[config.mk]
export PLATFORM = asap7
export DESIGN_NAME = cam_capture_flat
export DESIGN_NICKNAME = d
export VERILOG_FILES = /design/src/rtl/cam_capture_if.sv /design/src/rtl/cam_capture.sv /design/src/flat_wrapper.sv
export SDC_FILE = /design/constraint.sdc
export NUM_CORES = 1
export LEC_CHECK = 0
export ABC_AREA = 1
export BUFFER_PORTS_ARGS = -buffer_cell BUFx4_ASAP7_75t_R
export CORE_AREA = 1.5 1.5 13 13.2
export CORNER = WC
export DETAILED_ROUTE_END_ITERATION = 10
export DIE_AREA = 0 0 14.5 14.7
export PLACE_DENSITY = 0.85
export SLEW_MARGIN = 20
export SYNTH_ARGS = -nofsm -noshare
export SYNTH_HDL_FRONTEND = slang
export SYNTH_SLANG_ARGS = --single-unit
[constraint.sdc]
# times in ps, capacitances in fF
create_clock -name CAM_PCLK -period 550 [get_ports CAM_PCLK]
set_clock_uncertainty 20 [all_clocks]
set_input_delay 82.5 -clock CAM_PCLK [delete_from_list [all_inputs] [get_ports CAM_PCLK]]
set_output_delay 82.5 -clock CAM_PCLK [all_outputs]
set_load 10 [all_outputs]
[src/rtl/cam_capture_if.sv]
// RAM write port between the camera capture block and the frame buffer.
interface cam_capture_if #(
  parameter int AW = 15
);
  logic [AW-1:0] DP_RAM_addr_in;
  logic [11:0]   DP_RAM_data_in;
  logic          DP_RAM_regW;

  modport master (
    output DP_RAM_addr_in,
    output DP_RAM_data_in,
    output DP_RAM_regW
  );

  modport slave (
    input DP_RAM_addr_in,
    input DP_RAM_data_in,
    input DP_RAM_regW
  );
endinterface

[src/rtl/cam_capture.sv]
// Camera frame capture: turns the two-byte-per-pixel camera stream into
// 12-bit pixels written into a dual-port frame buffer. Supports photo
// snapshot (freeze after one frame) and continuous video.
module cam_capture #(
  parameter int AW      = 15,
  parameter int H_PIX   = 160,
  parameter int V_LINES = 120
) (
  input  logic          CAM_PCLK,
  input  logic          rst,
  input  logic          CAM_VSYNC,
  input  logic          CAM_HREF,
  input  logic [7:0]    CAM_px_data,
  input  logic [1:0]    fmt_sel,
  input  logic          Photo_button,
  input  logic          Video_button,
  cam_capture_if.master ram,
  output logic          frame_done,
  output logic [7:0]    frame_cnt,
  output logic          line_err,
  output logic          frozen
);

  localparam int PW = $clog2(H_PIX + 1);
  localparam int LW = $clog2(V_LINES + 1);
  localparam logic [PW-1:0] H_MAX  = PW'(H_PIX);
  localparam logic [LW-1:0] V_MAX  = LW'(V_LINES);
  localparam logic [AW-1:0] H_STEP = AW'(H_PIX);

  if (longint'(H_PIX) * longint'(V_LINES) > (longint'(1) << AW)) begin : g_size_check
    $error("cam_capture: H_PIX*V_LINES does not fit in the RAM address space");
  end

  typedef enum logic [1:0] {IDLE, WAIT_LINE, LINE, FROZEN} state_e;

  state_e        state_q, state_d;
  logic          vsync_prev_q, vsync_prev_d;
  logic          href_prev_q, href_prev_d;
  logic [1:0]    fmt_q, fmt_d;
  logic          phase_q, phase_d;
  // Only the first-byte bits any format uses: {b0[7:4], b0[2:0]}
  logic [6:0]    byte0_q, byte0_d;
  logic [PW-1:0] pixel_q, pixel_d;
  logic [LW-1:0] line_q, line_d;
  logic [AW-1:0] wr_ptr_q, wr_ptr_d;
  logic [AW-1:0] line_base_q, line_base_d;
  logic          wrote_any_q, wrote_any_d;
  logic          arm_q, arm_d;
  logic [AW-1:0] ram_addr_q, ram_addr_d;
  logic [11:0]   ram_data_q, ram_data_d;
  logic          ram_regw_q, ram_regw_d;
  logic          frame_done_q, frame_done_d;
  logic [7:0]    frame_cnt_q, frame_cnt_d;
  logic          line_err_q, line_err_d;
  logic          frozen_q, frozen_d;
  logic [11:0]   pix_word;

  // Pack the held first byte and the current second byte into 12 bits
  always_comb begin
    pix_word = '0;
    case (fmt_q)
      2'b01:   pix_word = {4'b0000, byte0_q[6:4], byte0_q[2:0], CAM_px_data[4:3]};
      2'b10:   pix_word = {3{byte0_q[6:3]}};
      default: pix_word = {byte0_q, CAM_px_data[7], CAM_px_data[4:1]};
    endcase
  end

  // Next-state and next-output computation for the capture FSM
  always_comb begin
    state_d      = state_q;
    vsync_prev_d = CAM_VSYNC;
    href_prev_d  = CAM_HREF;
    fmt_d        = fmt_q;
    phase_d      = phase_q;
    byte0_d      = byte0_q;
    pixel_d      = pixel_q;
    line_d       = line_q;
    wr_ptr_d     = wr_ptr_q;
    line_base_d  = line_base_q;
    wrote_any_d  = wrote_any_q;
    arm_d        = arm_q;
    ram_addr_d   = ram_addr_q;
    ram_data_d   = ram_data_q;
    ram_regw_d   = 1'b0;
    frame_done_d = 1'b0;
    frame_cnt_d  = frame_cnt_q;
    line_err_d   = line_err_q;

    if (state_q != FROZEN) begin
      if (Video_button) begin
        arm_d = 1'b0;
      end else if (Photo_button) begin
        arm_d = 1'b1;
      end
    end

    case (state_q)
      IDLE: begin
        if (vsync_prev_q && !CAM_VSYNC) begin
          state_d     = WAIT_LINE;
          fmt_d       = (fmt_sel == 2'b11) ? 2'b00 : fmt_sel;
          wr_ptr_d    = '0;
          line_base_d = '0;
          ram_addr_d  = '0;
          line_d      = '0;
          pixel_d     = '0;
          phase_d     = 1'b0;
          line_err_d  = 1'b0;
          wrote_any_d = 1'b0;
        end
      end
      WAIT_LINE, LINE: begin
        if (CAM_VSYNC) begin
          if (wrote_any_q) begin
            frame_done_d = 1'b1;
            frame_cnt_d  = frame_cnt_q + 8'd1;
          end
          state_d = (wrote_any_q && arm_d) ? FROZEN : IDLE;
        end else if (state_q == WAIT_LINE) begin
          if (CAM_HREF && !href_prev_q) begin
            state_d = LINE;
            byte0_d = {CAM_px_data[7:4], CAM_px_data[2:0]};
            phase_d = 1'b1;
            pixel_d = '0;
          end
        end else if (!CAM_HREF) begin
          state_d = WAIT_LINE;
          phase_d = 1'b0;
          pixel_d = '0;
          if (line_q < V_MAX) begin
            if (pixel_q < H_MAX) begin
              line_err_d = 1'b1;
            end
            wr_ptr_d    = line_base_q + H_STEP;
            line_base_d = line_base_q + H_STEP;
            line_d      = line_q + 1'b1;
          end
        end else if (!phase_q) begin
          byte0_d = {CAM_px_data[7:4], CAM_px_data[2:0]};
          phase_d = 1'b1;
        end else begin
          phase_d = 1'b0;
          if ((pixel_q < H_MAX) && (line_q < V_MAX)) begin
            ram_regw_d  = 1'b1;
            ram_addr_d  = wr_ptr_q;
            ram_data_d  = pix_word;
            wr_ptr_d    = wr_ptr_q + 1'b1;
            pixel_d     = pixel_q + 1'b1;
            wrote_any_d = 1'b1;
          end
        end
      end
      FROZEN: begin
        if (Video_button) begin
          state_d = IDLE;
          arm_d   = 1'b0;
        end
      end
      default: state_d = IDLE;
    endcase

    frozen_d = (state_d == FROZEN);
  end

  // State and registered outputs, synchronous reset
  always_ff @(posedge CAM_PCLK) begin
    if (rst) begin
      state_q      <= IDLE;
      vsync_prev_q <= 1'b0;
      href_prev_q  <= 1'b0;
      fmt_q        <= 2'b00;
      phase_q      <= 1'b0;
      byte0_q      <= '0;
      pixel_q      <= '0;
      line_q       <= '0;
      wr_ptr_q     <= '0;
      line_base_q  <= '0;
      wrote_any_q  <= 1'b0;
      arm_q        <= 1'b0;
      ram_addr_q   <= '0;
      ram_data_q   <= '0;
      ram_regw_q   <= 1'b0;
      frame_done_q <= 1'b0;
      frame_cnt_q  <= '0;
      line_err_q   <= 1'b0;
      frozen_q     <= 1'b0;
    end else begin
      state_q      <= state_d;
      vsync_prev_q <= vsync_prev_d;
      href_prev_q  <= href_prev_d;
      fmt_q        <= fmt_d;
      phase_q      <= phase_d;
      byte0_q      <= byte0_d;
      pixel_q      <= pixel_d;
      line_q       <= line_d;
      wr_ptr_q     <= wr_ptr_d;
      line_base_q  <= line_base_d;
      wrote_any_q  <= wrote_any_d;
      arm_q        <= arm_d;
      ram_addr_q   <= ram_addr_d;
      ram_data_q   <= ram_data_d;
      ram_regw_q   <= ram_regw_d;
      frame_done_q <= frame_done_d;
      frame_cnt_q  <= frame_cnt_d;
      line_err_q   <= line_err_d;
      frozen_q     <= frozen_d;
    end
  end

  assign ram.DP_RAM_addr_in = ram_addr_q;
  assign ram.DP_RAM_data_in = ram_data_q;
  assign ram.DP_RAM_regW    = ram_regw_q;
  assign frame_done         = frame_done_q;
  assign frame_cnt          = frame_cnt_q;
  assign line_err           = line_err_q;
  assign frozen             = frozen_q;

endmodule

[src/flat_wrapper.sv]
// flat-port wrapper written by rule: the top's interface ports become plain ports
module cam_capture_flat 
#(
  parameter int AW      = 15,
  parameter int H_PIX   = 160,
  parameter int V_LINES = 120
)
  (CAM_PCLK, rst, CAM_VSYNC, CAM_HREF, CAM_px_data, fmt_sel, Photo_button, Video_button, frame_done, frame_cnt, line_err, frozen, ram_DP_RAM_addr_in, ram_DP_RAM_data_in, ram_DP_RAM_regW);
  cam_capture_if #(.AW(AW)) ram_i ();
  input  logic CAM_PCLK;
  input  logic rst;
  input  logic CAM_VSYNC;
  input  logic CAM_HREF;
  input  logic [7:0] CAM_px_data;
  input  logic [1:0] fmt_sel;
  input  logic Photo_button;
  input  logic Video_button;
  output logic frame_done;
  output logic [7:0] frame_cnt;
  output logic line_err;
  output logic frozen;
  output wire logic [$bits(ram_i.DP_RAM_addr_in)-1:0] ram_DP_RAM_addr_in;
  output wire logic [$bits(ram_i.DP_RAM_data_in)-1:0] ram_DP_RAM_data_in;
  output wire logic [$bits(ram_i.DP_RAM_regW)-1:0] ram_DP_RAM_regW;
  assign ram_DP_RAM_addr_in = ram_i.DP_RAM_addr_in;
  assign ram_DP_RAM_data_in = ram_i.DP_RAM_data_in;
  assign ram_DP_RAM_regW = ram_i.DP_RAM_regW;
  cam_capture #(.AW(AW), .H_PIX(H_PIX), .V_LINES(V_LINES)) u_core (.CAM_PCLK(CAM_PCLK), .rst(rst), .CAM_VSYNC(CAM_VSYNC), .CAM_HREF(CAM_HREF), .CAM_px_data(CAM_px_data), .fmt_sel(fmt_sel), .Photo_button(Photo_button), .Video_button(Video_button), .ram(ram_i), .frame_done(frame_done), .frame_cnt(frame_cnt), .line_err(line_err), .frozen(frozen));
endmodule
=== After elaboration in Yosys (flattened, before gate mapping) ===
Cells that the tools add are included.

* Bits in registers: 100

* Add/subtract/negate cells: 5
* $lt $le $gt $ge: 2
* Equality and inequality tests: 25
* Mux-type cells: 72
* Bitwise gates (word level): 5
* Reductions and logical operators: 22

{| class="wikitable"
|+ Operators by type and width
! kind !! count
|-
| $mux W15 || 15
|-
| $pmux W15 S2 || 3
|-
| $mux W7 || 9
|-
| $mux W8 || 7
|-
| $pmux W12 S2 || 1
|-
| $mux W1 || 23
|-
| $reduce_and A7 Y1 || 3
|-
| $reduce_and A6 Y1 || 3
|-
| $add A8 B1 Y8 const B || 2
|-
| $mux W2 || 8
|-
| $pmux W8 S2 || 1
|-
| $add A15 B1 Y15 const B || 1
|-
| $add A15 B8 Y15 const B || 1
|-
| $ne A2 B2 Y1 const B || 7
|-
| $pmux W7 S2 || 1
|-
| $eq A2 B2 Y1 const B || 5
|-
| $ne A2 B1 Y1 const B || 5
|-
| $ne A3 B2 Y1 const B || 3
|-
| $lt A8 B8 Y1 const B || 1
|-
| $ne A4 B2 Y1 const B || 2
|-
| $add A7 B1 Y7 const B || 1
|-
| $lt A7 B7 Y1 const B || 1
|-
| $pmux W1 S2 || 3
|-
| $pmux W2 S3 || 1
|-
| other kinds (14) || 24
|}

=== Depth between registers and ports, before layout ===
* Depth in word-level cells: 8
* Gate-level depth with buffers: 10
* Depth with buffers taken out: 10

=== Worst setup path after synthesis ===
No wires, ideal clock.

* Kind: reg-to-reg
* Start: register u_core.state_q[1]
* End: register u_core.frame_cnt_q[2], in the netlist u_core.frame_cnt[2]
* Library setup time: 29.7 ps
* Arrival: 416.0 ps
* Required time: 500.3 ps
* Setup slack: 84.4 ps
* Stages on the path, launching flop included: 11
* Cells stage by stage: DFFHQNx1 > INVx4 > NAND2x2 > NAND2x2 > INVx4 > NOR2x2 > NAND2x2 > NOR2x1 > INVx1 > NAND2x1 > AND3x1

* Word-level cells in the longest chain between the ends: 3
* Elaborated cells between the ends (all ways): 4

{| class="wikitable"
|+ RTL lines
! element !! line !! text
|-
| start, declared || cam_capture.sv:36 || <nowiki>state_e state_q, state_d;</nowiki>
|-
| start signal, assigned || cam_capture.sv:188 || <nowiki>state_q <= state_d;</nowiki>
|-
| $eq A2 B2 Y1 or $eq A2 B1 Y1 (tied branches) || cam_capture.sv:97 || <nowiki>case (state_q)</nowiki>
|-
| $reduce_or A2 Y1 (*) || cam_capture.sv:97 ||
|-
| $reduce_and A3 Y1 (no line) (*) || -- ||
|-
| end signal, assigned || cam_capture.sv:204 || <nowiki>frame_cnt_q <= frame_cnt_d;</nowiki>
|-
| end, declared || cam_capture.sv:53 || <nowiki>logic [7:0] frame_cnt_q, frame_cnt_d;</nowiki>
|}

Mark *: on every way between the ends. The rest lies on a longest branch, timed or not.
A chain may end at the register's enable or synchronous reset.

=== Final worst setup path ===
Ends and elaborated chain as after synthesis.

==> summary.md <==
| Metric | Value |
|---|---|
| Status | `complete, no violations` |
| CTS Root Buffer Type | `BUFx4` |
| Final Hold Vio Count | `0` |
| Critical R2R Launch | `u_core.state_q[1]$_SDFF_PP0_` |
| Crit end category | `flop` |
| RSZ-0062 raised after global routing | `no` |
| Ports | `55` |
| Fill cells | `660` |
| WL M4 | `between 90 and 100 um` |
| GRT Overall Usage | `0.0806` |
| Worst-skew pair later-pin latency | `roughly 98 ps` |
| WL final | `1360 um` |
| Clock group share of total power | `0.337` |
| Hold depth | `3` |
| Worst-Margin Slew | `220 ps` |
| Final setup viols | `0` |
| Top_reg_cell synth | `DFFHQNx1` |
| GR Overflow Total | `0` |
| Switching Share | `0.260` |
| DRC | `0` |
| Total die area | `213 um^2` |
| Post-CTS setup-driven buffer insertion count | `0` |
| Maximum fanout along the worst path | `9` |
| Synth unique cells | `32` |
| M3 routed WL | `roughly 700 um` |
| Overall power | `about 280 uW` |
| Period minus WS final | `~500 ps` |
| Fraction of layout cells with a size suffix above 1 | `0.250` |
| Dpl ws | `between 50 and 60 ps` |
| Total iterations of the first detailed-routing run | `4` |
| Synth area leaders | `DFFHQNx1 (36%), AOI21x1 (11%), NAND2x1 (11%), NOR2x1 (5.7%), INVx1 (5.7%)` |
| 1st-iter DRT viols | `roughly 120` |
| Mean Syn Cell Area | `about 0.12 um^2` |
| Post-DP HPWL | `around 1000 um` |
| Initial core utilization | `0.600` |
| Die width | `14.5 um` |
| M2 WL | `525 um` |
| Type of the most critical hold path | `in -> reg` |
| Antenna Cells | `0` |
| Vias in the first global route | `around 5000` |
| Peak VDD IR | `around 1.7 mV` |
| Worst-path clk slew | `between 40 and 50 ps` |
| Syn Nets | `about 660` |
| CTS max path bufs | `2` |
| Worst reg2reg setup slack | `roughly 46 ps` |
| Largest net degree at the start of global routing | `60` |
| TritonCTS buffer count | `9` |
| Rows | `42` |
| Combinational share of power | `0.083` |
| Count leader, synth | `INVx1` |
| Wire per inst | `approximately 1.7 um` |
| Power per cell area | `around 3200 mW/mm^2` |
| Worst R2R End | `u_core.frame_cnt[2]$_SDFFE_PP0P_` |
| Layout area overhead | `11.8%` |
| Vias post-DR | `about 5200` |
| Port bufs | `between 50 and 60` |
| Fmax | `~2 GHz` |
| Die Ht | `around 15 um` |
| Leak Pwr | `about 1.2 uW` |
| Worst R2R Path Depth | `10` |
| Rel. slew slack | `0.312` |
| Final period util | `0.915` |
| RePlAce Congestion | `~0.52` |
| Seq cells post-synth | `95` |
| Hold Crit Start | `CAM_px_data[4]` |
| Final Max Tran Viols | `0` |
| Seq/Total Area, Yosys | `0.355` |
| Ys async rst share | `0` |
| Final Net Count | `roughly 720` |
| Top cells by count, synth | `INVx1 (101), DFFHQNx1 (95), NAND2x1 (94), AOI21x1 (72), NOR2x1 (51)` |
| Worst Hold End | `u_core.byte0_q[3]$_SDFFE_PP0P_` |
| Core footprint | `between 100 and 150 um^2` |
| Sw power | `72.4 uW` |
| Synthesized area | `~78 um^2` |
| Clk sink count | `between 90 and 100` |
| H-tree level count | `3` |
| Critical Path AT | `roughly 560 ps` |
| # Max-Cap Violations | `0` |
| Register share of total power | `0.580` |
| Internal | `approximately 200 uW` |
| Post-synth top area share | `0.355` |
| CP required | `607 ps` |
| Dominant cell type by area after synthesis | `DFFHQNx1` |
| Mapped Cells | `between 600 and 700` |
| Final ANT Viol Nets | `0` |
| Synth warnings | `1` |
| Drt via density | `~6.6` |
| Placed insts | `765` |
| Setup ws final | `46.5 ps` |
| WS Path Type | `reg -> reg` |
| Kind of launch point of the worst setup path | `flop` |
| First-pass GRT wire length | `roughly 2300 um` |
| Post-route setup TNS | `0 ps` |
| Post-route insts no fill | `788` |
| TritonCTS clock tree | `built` |
stage by stage:
stage	hold slack [ps]	utilization	cell area, um^2
2_1_floorplan	55.6	-	77.9
5_1_grt	0.254	0.671	87.1
3_3_place_gp	57.9	0.651	84.5
6_report	5.47	0.671	87.1
4_1_cts	0.717	0.666	86.5
3_5_place_dp	58.5	0.651	84.5
how the worst max path moves through the flow:
stage / from / end / slack (ps) / cells after the start
floorplan: u_core.state_q[1]$_SDFF_PP0_ / u_core.frame_cnt[2]$_SDFFE_PP0P_ / 84 / 10
global placement: u_core.state_q[0]$_SDFF_PP0_ / u_core.line_q[1]$_SDFFE_PP0P_ / 65 / 8
detailed placement: u_core.state_q[1]$_SDFF_PP0_ / u_core.byte0_q[2]$_SDFFE_PP0P_ / 55 / 8
CTS: u_core.state_q[1]$_SDFF_PP0_ / u_core.frame_cnt[2]$_SDFFE_PP0P_ / 48 / 10
global route: u_core.state_q[0]$_SDFF_PP0_ / u_core.line_q[1]$_SDFFE_PP0P_ / 25 / 8
finish: u_core.state_q[1]$_SDFF_PP0_ / u_core.frame_cnt[2]$_SDFFE_PP0P_ / 46 / 10
per-layer routing:
metal,vias to the layer above,GRT usage,part of all wire
M2,2761,0.175,0.38
M7,-,0,0
M3,235,0.171,0.51
M1,2158,-,-
M5,0,0.0230,0.029
M6,0,0,0
M4,50,0.0208,0.071
timing repair:
action,in CTS,in global routing
gates resized for setup,0,0
hold buffers,1,4
hold endpoints to repair,1,4
power groups by stage:
stage	clock, uW	combinational, uW	sequential [uW]
after floorplan	0	18.6	169
after global placement	0	22.1	169
after detailed placement	0	22.4	169
after CTS	94.6	22.5	162
after global routing	99.8	24.4	162
final	93.8	23.3	162
sequential cells by signal, summed over array words and instances, names as in the netlist, 2 cells and up:
register and cells:
u_core.ram.DP_RAM_addr_in 15, u_core.wr_ptr_q 15, u_core.ram.DP_RAM_data_in 12, u_core.line_base_q 10
u_core.frame_cnt 8, u_core.pixel_q 8, u_core.byte0_q 7, u_core.line_q 7
u_core.fmt_q 2, u_core.state_q 2
cell usage in the layout, fill, tap and decap left out, types with 19 or more instances in the layout:
cell / n
NOR2x1: 51
AO21x1: 33
OA21x2: 33
INVx1: 100
AND2x2: 19
BUFx4: 63
AOI21x1: 72
NAND2x1: 94
OAI21x1: 24
DFFHQNx1: 95
logic make-up after synthesis:
kind of cell,synth area share
simple gates,0.271
buf+inv,0.0913
compound gates,0.249
xor+xnor,0.0329
flops,0.355
worst max-delay path, stage by stage, from the launching register on:
cell      delay, ps
DFFHQNx1        123
INVx4            34
NAND2x2          32
NAND2x2          61
INVx4            34
NOR2x2           42
NAND2x2          26
NOR2x1           26
INVx1            26
NAND2x1          20
AND3x1           37
layout make-up:
cell class              instances  area [um^2]  area share
multi-input cells             415         43.1       0.495
flip-flops and latches         95         27.7       0.318
inverters                     107         4.86      0.0557
clock inverters                 5        0.685     0.00786
repair buffers                 71         7.07      0.0812
clock buffers                  11         1.24      0.0142
well taps                      84         2.45      0.0281
Note: power is estimated with default switching activity, not from simulation.
